File: src/rtl/slow_domain_bridge_pkg.sv
// Shared defaults for the slow-domain bridge: payload, buffer and counter sizing.
// Pointer and occupancy widths are derived locally from DEPTH in each module.
package slow_domain_bridge_pkg;

   localparam int DEF_DATA_W = 16;
   localparam int DEF_DEPTH  = 4;
   localparam int DEF_CNT_W  = 8;

endpackage : slow_domain_bridge_pkg

File: src/rtl/bridge_fifo.sv
// Single-clock synchronous FIFO with push/pop and registered occupancy.
// Full/empty come from occupancy only; requests are ignored when they cannot be honoured.
module bridge_fifo
   import slow_domain_bridge_pkg::*;
#(
   parameter int DATA_W = DEF_DATA_W,
   parameter int DEPTH  = DEF_DEPTH
) (
   input  logic              original_clock,
   input  logic              reset_in,
   input  logic              push,
   input  logic              pop,
   input  logic [DATA_W-1:0] wr_data,
   output logic [DATA_W-1:0] rd_data,
   output logic              full,
   output logic              empty
);

   localparam int PTR_W = $clog2(DEPTH);
   localparam logic [PTR_W:0] FULL_COUNT = (PTR_W + 1)'(DEPTH);

   logic [DATA_W-1:0] mem [DEPTH];
   logic [PTR_W-1:0]  wr_ptr;
   logic [PTR_W-1:0]  rd_ptr;
   logic [PTR_W:0]    count;
   logic              do_push;
   logic              do_pop;

   assign full    = (count == FULL_COUNT);
   assign empty   = (count == '0);
   assign do_push = push & ~full;
   assign do_pop  = pop & ~empty;
   assign rd_data = mem[rd_ptr];

   // NOTE: state registers use non-blocking assignments so every flop samples pre-edge values.
   always_ff @(posedge original_clock) begin
      if (reset_in) begin
         wr_ptr <= '0;
         rd_ptr <= '0;
         count  <= '0;
      end else begin
         // Pointers wrap naturally because DEPTH is a power of two.
         if (do_push) wr_ptr <= wr_ptr + 1'b1;
         if (do_pop)  rd_ptr <= rd_ptr + 1'b1;
         case ({do_push, do_pop})
            2'b10:   count <= count + 1'b1;
            2'b01:   count <= count - 1'b1;
            default: count <= count;
         endcase
      end
   end

   // NOTE: storage is deliberately not reset; emptiness is tracked by count, so stale words are never visible.
   always_ff @(posedge original_clock) begin
      if (do_push) mem[wr_ptr] <= wr_data;
   end

endmodule : bridge_fifo

File: src/rtl/slow_domain_bridge.sv
// Buffers a fast valid/ready stream and releases one word per rising edge of the
// divided clock level, holding it for a full slow period; all logic on original_clock.
module slow_domain_bridge
   import slow_domain_bridge_pkg::*;
#(
   parameter int DATA_W = DEF_DATA_W,
   parameter int DEPTH  = DEF_DEPTH,
   parameter int CNT_W  = DEF_CNT_W
) (
   input  logic              original_clock,
   input  logic              reset_in,
   input  logic              clock_slower,
   input  logic              in_valid,
   output logic              in_ready,
   input  logic [DATA_W-1:0] in_data,
   output logic              slow_tick,
   output logic              slow_valid,
   output logic [DATA_W-1:0] slow_data,
   output logic [CNT_W-1:0]  underrun_cnt
);

   logic              prev_q;
   logic              rise;
   logic              fifo_full;
   logic              fifo_empty;
   logic              push;
   logic              pop;
   logic [DATA_W-1:0] head;

   assign rise     = clock_slower & ~prev_q;
   assign in_ready = ~fifo_full;
   assign push     = in_valid & in_ready;
   assign pop      = rise & ~fifo_empty;

   // Reset also loads the live level, so a high clock_slower at release is not a rise.
   always_ff @(posedge original_clock) begin
      prev_q <= clock_slower;
   end

   bridge_fifo #(
      .DATA_W (DATA_W),
      .DEPTH  (DEPTH)
   ) u_fifo (
      .original_clock (original_clock),
      .reset_in       (reset_in),
      .push           (push),
      .pop            (pop),
      .wr_data        (in_data),
      .rd_data        (head),
      .full           (fifo_full),
      .empty          (fifo_empty)
   );

   always_ff @(posedge original_clock) begin
      if (reset_in) begin
         slow_tick    <= 1'b0;
         slow_valid   <= 1'b0;
         slow_data    <= '0;
         underrun_cnt <= '0;
      end else if (rise) begin
         slow_tick <= 1'b1;
         if (!fifo_empty) begin
            slow_data  <= head;
            slow_valid <= 1'b1;
         end else begin
            // Underrun: keep the last word, flag it stale, count without wrapping.
            slow_valid <= 1'b0;
            if (underrun_cnt != {CNT_W{1'b1}}) underrun_cnt <= underrun_cnt + 1'b1;
         end
      end else begin
         slow_tick <= 1'b0;
      end
   end

endmodule : slow_domain_bridge
File: config.mk
export PLATFORM = asap7
export DESIGN_NAME = slow_domain_bridge
export DESIGN_NICKNAME = d
export VERILOG_FILES = /design/src/rtl/slow_domain_bridge_pkg.sv /design/src/rtl/bridge_fifo.sv /design/src/rtl/slow_domain_bridge.sv
export SDC_FILE = /design/constraint.sdc
export NUM_CORES = 1
export LEC_CHECK = 0
export BUFFER_PORTS_ARGS = -buffer_cell BUFx4_ASAP7_75t_R
export CAP_MARGIN = 5
export CORE_MARGIN = 2.5
export CORE_UTILIZATION = 55
export CORNER = TC
export CTS_BUF_LIST = BUFx2_ASAP7_75t_R BUFx4_ASAP7_75t_R BUFx8_ASAP7_75t_R
export DETAILED_ROUTE_END_ITERATION = 12
export PLACE_DENSITY = 0.86
export SYNTH_ARGS = -nofsm -noshare
export SYNTH_HDL_FRONTEND = slang
export SYNTH_SLANG_ARGS = --single-unit
export TNS_END_PERCENT = 50
File: constraint.sdc
# times in ps, capacitances in fF
create_clock -name original_clock -period 225 [get_ports original_clock]
set_input_delay 33.75 -clock original_clock [delete_from_list [all_inputs] [get_ports original_clock]]
set_output_delay 33.75 -clock original_clock [all_outputs]
set_load 0.5 [all_outputs]
==> results of run 1 <==
==> where the power goes <==
part	total [mW]	leakage, nW	switching (mW)	internal (mW)
clock network	0.269	1.74	0.170	0.0995
logic	0.311	51.6	0.141	0.170
registers	0.728	22.2	0.0550	0.673
==> layer usage <==
layer | track usage, % | up-vias | wire length [µm]
M2 | 12.63 | 2523 | 457
M6 | 0 | 0 | 0
M1 | - | 1909 | -
M3 | 13.38 | 257 | 654
M7 | 0 | - | 0
M4 | 2.248 | 34 | 112
M5 | 1.424 | 0 | 41
==> layout by cell type, fill, tap and decap left out <==
| master | count |
|---|---|
| DFFHQNx1 | 97 |
| INVx1 | 82 |
| AO21x1 | 70 |
| AND3x1 | 53 |
| BUFx4 | 52 |
| OA211x2 | 45 |
| NAND2x1 | 37 |
| BUFx3 | 25 |
| OA21x2 | 22 |
| BUFx2 | 22 |
| AOI21x1 | 18 |
| BUFx6f | 17 |
| AND2x2 | 14 |
| OR3x1 | 14 |
| INVx2 | 10 |
| NAND2x2 | 4 |
| OAI21x1 | 4 |
| NOR2x1 | 4 |
| OR2x2 | 3 |
| XNOR2x2 | 3 |
| OR4x1 | 3 |
| AOI211x1 | 2 |
| BUFx4f | 2 |
| AND2x6 | 1 |
| NAND3x2 | 1 |
| AND2x4 | 1 |
| AND5x1 | 1 |
| OR5x1 | 1 |
| AND3x2 | 1 |
| INVx3 | 1 |
| INVx5 | 1 |
| BUFx8 | 1 |
| BUFx10 | 1 |
| DFFHQNx2 | 1 |
==> synth_stat cells <==
| cell | instances |
|---|---|
| DFFHQNx1 | 98 |
| INVx1 | 89 |
| AO21x1 | 70 |
| AND3x1 | 53 |
| OA211x2 | 45 |
| NAND2x1 | 37 |
| OA21x2 | 22 |
| BUFx2 | 21 |
| AOI21x1 | 18 |
| AND2x2 | 16 |
| OR3x1 | 14 |
| BUFx3 | 10 |
| BUFx4f | 4 |
| NAND2x2 | 4 |
| NOR2x1 | 4 |
| OAI21x1 | 4 |
| OR2x2 | 3 |
| OR4x1 | 3 |
| XNOR2x2 | 3 |
| AOI211x1 | 2 |
| BUFx6f | 2 |
| AND3x2 | 1 |
| AND5x1 | 1 |
| NAND3x2 | 1 |
| OR5x1 | 1 |
==> through the flow <==
stage	setup WS, ps	power (mW)	instance area (µm²)
after floorplan	-17.18	0.9963	66.03
after global placement	-5.503	1.040	73.12
after detailed placement	-7.845	1.048	73.12
after CTS	-17.16	1.308	76.87
after global routing	-26.15	1.345	77.19
final	-19.85	1.309	77.19
==> worst reg2reg max path, stage delays in order, from the launching register on <==
cell and delay [ps]:
DFFHQNx2 71, NAND2x2 19, BUFx3 20, OA211x2 44, BUFx6f 34, AND3x1 29
AO21x1 17
==> sequential cells by signal, summed over array words and instances (netlist names) <==
register,cells
u_fifo.count,3
u_fifo.rd_ptr,2
slow_tick,1
prev_q,1
u_fifo.wr_ptr,2
slow_valid,1
underrun_cnt,8
slow_data,16
u_fifo.mem,64
==> cells by family after synthesis <==
logic type      after synthesis  share of synthesized area, %
compound gates              161                         25.33
xor+xnor                      3                        0.7371
buf+inv                     126                         10.81
flops                        98                         43.78
simple gates                138                         19.34
==> repair_timing <==
action	4_1_cts	5_1_grt
cloned	0	0
gates resized for setup	7	9
endpoints found under the setup margin	37	94
pin swaps	33	10
endpoints found under the hold margin	21	0
setup buffers	6	1
hold buffers	21	0
==> worst paths after layout <==
check | to | cells past startpoint
min | u_fifo.mem[1][5] | 3
max reg2reg | u_fifo.mem[0][12] | 6
max | u_fifo.mem[0][12] | 6
min reg2reg | slow_valid | 1
==> cell type report <==
class	instances	area (µm²)	area share, %
clock buffer	11	1.166	1.511
clock inverter	5	0.3499	0.4533
timing repair buffer	109	11.02	14.28
inverter	89	3.995	5.176
sequential	98	28.59	37.04
tap	78	2.274	2.947
multi-input combinational	302	29.79	38.59
==> results_dict.tcl, run 1 <==
set metrics [dict create \
    r2r-start "u_fifo.count[0]" \
    vias_per_cell 6.825 \
    netlist_area_um2 65.28 \
    synth_top_cell_by_area "DFFHQNx1" \
    grt_util_all_layers_pct 6.167 \
    fp.coreArea_um2 114.3 \
    critPathCaptureType "flip-flop" \
    htreeDepth 3 \
    hold_class "in2reg" \
    final_nets 629 \
    grt_pass1_vias 4411 \
    syn_to_final_growth_pct 18.25 \
    die_area_um2 252.6 \
    ant_nets 0 \
    synthesis.nets 546 \
    setup_ws_ps -19.85 \
    fmax_ghz 4.084 \
    ys_seq_elements 98 \
    crit_family "flip-flops" \
    setup_tns_ps -817.7 \
    status "finished, violations left" \
    synth_seq_area_share_pct 43.78 \
    yosys.area.top_type_share_pct 43.78 \
    cts_buffers 9 \
    synth.distinct_cells 25 \
    slew_headroom_pct 75.98 \
    worstPathRequired_ps 279 \
    grt_pass1_wl_um 2044 \
    criticalPathCategory "reg2reg" \
    start_util_pct 57.11 \
    r2r_slack_ps -20 \
    stdcell_count 692 \
    cp-start-kind "flip-flop" \
    synth.top_cells.by_area "DFFHQNx1, AO21x1, OA211x2" \
    rows 39 \
    violations "setup timing" \
    syn_inst 526 \
    drv.max_cap_violation_count 0 \
    cts_sinks 98 \
    cp_data_arrival_time_ps 299 \
    avgSynthCellArea_um2 0.1241 \
    port_buffers 46 \
    worst-path-max-fanout 14 \
    clockBufferDepth 2 \
    cpMaxStageDelayCell "DFFHQNx2" \
    firstDrtPassIters 2 \
    die_w_um 15.89 \
    fillers 568 \
    drt_iter0_drc 116 \
    place_inst 649 \
    path_buf_inv 2 \
    final.min_clock_period_ps 244.8 \
    drive_gt1_share_pct 37.13 \
    rsz0062_at_grt "true" \
    fin_util_pct 67.53 \
    place.gp.congestion 0.5517 \
    hold_viol 0 \
    clk_pin_slew_ps 30 \
    critPathLaunch "u_fifo.count[0]" \
    yosysWarnings 1 \
    fin_crit_sh_pct 108.8 \
    wire_per_inst_um 1.828 \
    setup_viol 68 \
    clock-root-buffer "BUFx4" \
    vias 4723 \
    grt_max_degree 31 \
    worst_clock_skew_ps 4.671 \
    cts_tree "done" \
    clock_latency_ps 66 \
    power.density_nw_per_um2 16960 \
    ir_worst_vdd_mv 9.535 \
    hpwlAfterDp_um 906.6 \
    drv_slew 0 \
    path_cells "NAND2x2 -> BUFx3 -> OA211x2 -> BUFx6f -> AND3x1 -> AO21x1" \
    drc 0 \
    hold_slack_ps 9.907 \
    totalWireLength_um 1265 \
    overflow 0 \
    critPathMaxStageDelay_ps 71 \
    die_y_um 15.89 \
    antennaDiodeCount 0 \
    hold_start "in_data[5]" \
    tightestPinTransition_ps 76.87 \
    p_leak_nw 75.56 \
    io_pins 47 \
]
(Power assumes the default switching activity.)
==> run 2, diff against run 1 <==
--- a/config.mk
+++ b/config.mk
@@ -5,14 +5,14 @@
 export SDC_FILE = /design/constraint.sdc
 export NUM_CORES = 1
 export LEC_CHECK = 0
-export BUFFER_PORTS_ARGS = -buffer_cell BUFx4_ASAP7_75t_R
 export CAP_MARGIN = 5
 export CORE_MARGIN = 2.5
 export CORE_UTILIZATION = 55
 export CORNER = TC
 export CTS_BUF_LIST = BUFx2_ASAP7_75t_R BUFx4_ASAP7_75t_R BUFx8_ASAP7_75t_R
 export DETAILED_ROUTE_END_ITERATION = 12
-export PLACE_DENSITY = 0.86
+export DONT_BUFFER_PORTS = 1
+export PLACE_DENSITY = 0.83
 export SYNTH_ARGS = -nofsm -noshare
 export SYNTH_HDL_FRONTEND = slang
 export SYNTH_SLANG_ARGS = --single-unit
==> results_dict.tcl, run 2 (synthesis gave the netlist of run 1 again) <==
set metrics [dict create \
    clockBufferDepth 2 \
    timing.rr.end "u_fifo.mem[3][13]" \
    criticalPathCategory "reg2reg" \
    die_y_um 15.89 \
    reg_top3 "u_fifo.mem (64), slow_data (16), underrun_cnt (8)" \
    io_pins 47 \
    fp.coreArea_um2 114.3 \
    layout_common_cells "DFFHQNx1, INVx1, AO21x1" \
    drt_iter0_drc 102 \
    die_area_um2 252.6 \
    p_leak_nw 70.78 \
    syn_to_final_growth_pct 14.76 \
    drv_slew 0 \
    violations "setup timing" \
    cts_sinks 98 \
    rows 39 \
    grt_pass1_vias 4389 \
    clock_latency_ps 68 \
    drive_gt1_share_pct 34.57 \
    r2r_cells 5 \
    worst_clock_skew_ps 5.608 \
    hold_viol 0 \
    grt_pass1_wl_um 2090 \
    die_w_um 15.89 \
    final_common_cell "DFFHQNx1" \
    largest_reg_flops 64 \
    worst-path-max-fanout 8 \
    totalWireLength_um 1299 \
    largest_register "u_fifo.mem" \
    port_buffers 0 \
    drv.max_cap_violation_count 0 \
    tightestPinTransition_ps 72.84 \
    slew_headroom_pct 77.24 \
    ant_nets 0 \
    fmax_ghz 4.226 \
    cts_tree "done" \
    setup_viol 61 \
    cp_data_arrival_time_ps 291 \
    grt_max_degree 35 \
    clk_pin_slew_ps 30 \
    cp-start-kind "flip-flop" \
    final.min_clock_period_ps 236.6 \
    start_util_pct 57.11 \
    placed_area_um2 68.60 \
    cts_buffers 9 \
    fin_crit_sh_pct 105.2 \
    ir_worst_vdd_mv 8.438 \
    vias 4659 \
    critPathCapture "u_fifo.mem[3][13]" \
    design_area_um2 74.91 \
    hold_slack_ps 3.806 \
    final_nets 608 \
    hpwlAfterDp_um 893.6 \
    place.gp.congestion 0.5361 \
    grt_util_all_layers_pct 6.356 \
    r2r-start "u_fifo.count[1]" \
    pre_cts_ws_ps -23.22 \
    r2r_slack_ps -12 \
    drc 0 \
    vias_per_cell 6.943 \
    firstDrtPassIters 3 \
    htreeDepth 3 \
    hold_class "in2reg" \
    wire_per_inst_um 1.936 \
    clock-root-buffer "BUFx4" \
    rsz0062_at_grt "true" \
    setup_ws_ps -11.62 \
    status "finished, violations left" \
    overflow 0 \
    setup_tns_ps -375.0 \
    antennaDiodeCount 0 \
    critPathCaptureType "flip-flop" \
    critPathLaunch "u_fifo.count[1]" \
    power.density_nw_per_um2 17520 \
    worstPathRequired_ps 279 \
]
[run 2: cell types whose count changed in the layout (fill, tap and decap cells not counted), sizes merged]
cell	change
INV	-1
BUF	-20
[run 2: how the worst min path moves through the flow]
stage	cells after the start	start	slack [ps]	endpoint
floorplan	0	clock_slower	23	prev_q
global placement	0	clock_slower	23	prev_q
detailed placement	0	clock_slower	23	prev_q
CTS	3	clock_slower	0.3	prev_q
global route	3	in_data[7]	0.8	u_fifo.mem[1][7]
finish	3	in_data[7]	4	u_fifo.mem[1][7]
[run 2: metrics by stage]
| stage | total power, mW | utilization (%) | cells |
|---|---|---|---|
| after floorplan | 0.9963 | - | 526 |
| after global placement | 1.016 | 60.02 | 603 |
| after detailed placement | 1.024 | 60.02 | 603 |
| after CTS | 1.313 | 65.33 | 669 |
| after global routing | 1.352 | 65.54 | 671 |
| final | 1.313 | 65.54 | 671 |
[run 2: routing by layer]
metal / part of all wire, % / global-route usage, % / wire [µm]
M3: 50 / 13.09 / 645
M5: 3.3 / 2.032 / 43
M6: 0 / 0 / 0
M4: 12 / 2.547 / 157
M2: 35 / 13.16 / 452
M7: 0 / 0 / 0
[run 2: power by group]
part	switching [mW]	total, mW	internal (mW)
Sequential	0.0548	0.728	0.673
Combinational	0.140	0.301	0.160
Clock	0.170	0.284	0.114
Total	0.365	1.31	0.947
[run 2: area by class of cell]
cell class	instances	area [µm²]
well taps	78	2.274
repair buffers	88	8.442
inverters	89	3.907
multi-input cells	302	30.03
clock buffers	12	1.341
clock inverters	4	0.3062
flip-flops and latches	98	28.61
fillers	561	39.38
[run 2: timing repair]
| item | in CTS | in global routing |
|---|---|---|
| setup endpoints to repair | 91 | 89 |
| gates resized for setup | 9 | 4 |
| cloned | 1 | 0 |
| setup buffers | 8 | 0 |
| hold buffers | 41 | 2 |
| pin swaps | 17 | 24 |
| endpoints found under the hold margin | 72 | 2 |
[run 2: critical path, cell delays in order (launching register included)]
cell and delay [ps]:
DFFHQNx1 72, NAND2x2 23, OA211x2 51, BUFx6f 30, AND3x1 26, AO21x1 16
==> run 3, diff against run 2 <==
--- a/config.mk
+++ b/config.mk
@@ -9,7 +9,6 @@
 export CORE_MARGIN = 2.5
 export CORE_UTILIZATION = 55
 export CORNER = TC
-export CTS_BUF_LIST = BUFx2_ASAP7_75t_R BUFx4_ASAP7_75t_R BUFx8_ASAP7_75t_R
 export DETAILED_ROUTE_END_ITERATION = 12
 export DONT_BUFFER_PORTS = 1
 export PLACE_DENSITY = 0.83
==> results_dict.tcl, run 3 (synthesis gave the netlist of run 1 again) <==
set metrics [dict create \
    overflow 0 \
    grt_max_degree 35 \
    layout_common_cells "DFFHQNx1, INVx1, AO21x1" \
    critPathLaunch "u_fifo.count[1]" \
    power_frac_seq_pct 54.3 \
    fmax_ghz 4.235 \
    hold_viol 0 \
    vias 4687 \
    clock_latency_ps 68 \
    firstDrtPassIters 4 \
    power_frac_comb_pct 22.4 \
    port_buffers 0 \
    final_common_cell "DFFHQNx1" \
    wl_m2_um 449 \
    swShare_pct 27.28 \
    setup_ws_ps -11.14 \
    rsz0062_at_grt "true" \
    vias_per_cell 6.985 \
    rows 39 \
    status "finished, violations left" \
    cts_sinks 98 \
    worstPathRequired_ps 279 \
    p_sw_mw 0.3661 \
    highest_layer "M5" \
    r2r-start "u_fifo.count[1]" \
    antennaDiodeCount 0 \
    tightestPinTransition_ps 71.31 \
    fin_crit_sh_pct 104.9 \
    final_nets 608 \
    power.density_nw_per_um2 17870 \
    drive_gt1_share_pct 34.57 \
    grt_pass1_vias 4404 \
    violations "setup timing" \
    design_area_um2 75.10 \
    dr_wl_m3_um 638 \
    setup_viol 62 \
    clock-root-buffer "BUFx4" \
    syn_to_final_growth_pct 15.05 \
    internal_power_mw 0.9758 \
    worst-path-max-fanout 12 \
    ir_worst_vdd_mv 8.450 \
    worst_clock_skew_ps 5.452 \
    p_clk_share_pct 23.3 \
    io_pins 47 \
    cp_data_arrival_time_ps 291 \
    grt_util_all_layers_pct 6.408 \
    drc 0 \
    drv_slew 0 \
    pre_cts_ws_ps -23.22 \
    hold_class "in2reg" \
    drt_iter0_drc 101 \
    hold_start "in_data[7]" \
    cp-start-kind "flip-flop" \
    htreeDepth 3 \
    placed_area_um2 68.60 \
    drv.max_cap_violation_count 0 \
    cts_buffers 9 \
    reg_top3 "u_fifo.mem (64), slow_data (16), underrun_cnt (8)" \
    ant_nets 0 \
    place.gp.congestion 0.5361 \
    hpwlAfterDp_um 893.6 \
    totalWireLength_um 1295 \
    die_area_um2 252.6 \
    critPathCaptureType "flip-flop" \
    die_w_um 15.89 \
    largest_reg_flops 64 \
    cts_tree "done" \
    grt_pass1_wl_um 2101 \
    slew_headroom_pct 77.71 \
    criticalPathCategory "reg2reg" \
    p_leak_nw 71.10 \
    start_util_pct 57.11 \
    route.m4.wl_um 163 \
    clk_pin_slew_ps 29 \
    final.min_clock_period_ps 236.1 \
    fp.coreArea_um2 114.3 \
    largest_register "u_fifo.mem" \
    die_y_um 15.89 \
    wire_per_inst_um 1.930 \
    clockBufferDepth 2 \
]
==> run 3: power by group through the flow <==
stage	clock network, mW	registers [mW]	logic, mW
after global routing	0.330	0.734	0.318
after floorplan	0	0.746	0.251
after global placement	0	0.749	0.267
final	0.313	0.728	0.301
after detailed placement	0	0.752	0.273
after CTS	0.315	0.729	0.299
==> run 3: what timing repair did <==
action,in CTS,in global routing
gates cloned,1,0
pin swaps,17,21
setup buffers,8,1
resized for setup,10,4
hold endpoints to repair,72,1
hold buffers,41,1
setup endpoints to repair,91,89
==> run 3: path summary, 6_finish.rpt <==
kind,depth (start not counted),endpoint,slack (ps)
max,5,u_fifo.mem[2][2],-11
max reg2reg,5,u_fifo.mem[2][2],-11
min,3,u_fifo.mem[1][7],4
min reg2reg,2,u_fifo.mem[2][11],63
==> run 3: area by class of cell <==
| cell class | count | area [µm²] |
|---|---|---|
| multi-input cells | 302 | 30.03 |
| inverters | 89 | 3.907 |
| well taps | 78 | 2.274 |
| fillers | 563 | 39.19 |
| repair buffers | 88 | 8.398 |
| clock inverters | 3 | 0.2187 |
| clock buffers | 13 | 1.662 |
| flip-flops and latches | 98 | 28.61 |
==> run 3: worst max-delay path, stage by stage, from the launching register on <==
cell,delay (ps)
DFFHQNx1,73
NAND2x2,23
OA211x2,49
BUFx6f,31
AND3x1,27
AO21x1,17
==> run 3: metrics by stage <==
step | hold slack, ps | util, % | cells | power [mW] | setup TNS (ps)
final | 4.098 | 65.71 | 671 | 1.342 | -371.0
after global routing | 0.07388 | 65.71 | 671 | 1.382 | -879.3
after CTS | 0.04241 | 65.48 | 669 | 1.343 | -256.9
after detailed placement | 23.47 | 60.02 | 603 | 1.024 | -1341
after global placement | 23.48 | 60.02 | 603 | 1.016 | -921.4
after floorplan | 23.14 | - | 526 | 0.9963 | -509.9
==> run 3: layer usage <==
| layer | global-route usage, % | vias up |
|---|---|---|
| M7 | 0 | - |
| M6 | 0 | 0 |
| M5 | 1.984 | 0 |
| M4 | 2.752 | 46 |
| M3 | 13.03 | 300 |
| M2 | 13.35 | 2474 |
| M1 | - | 1867 |
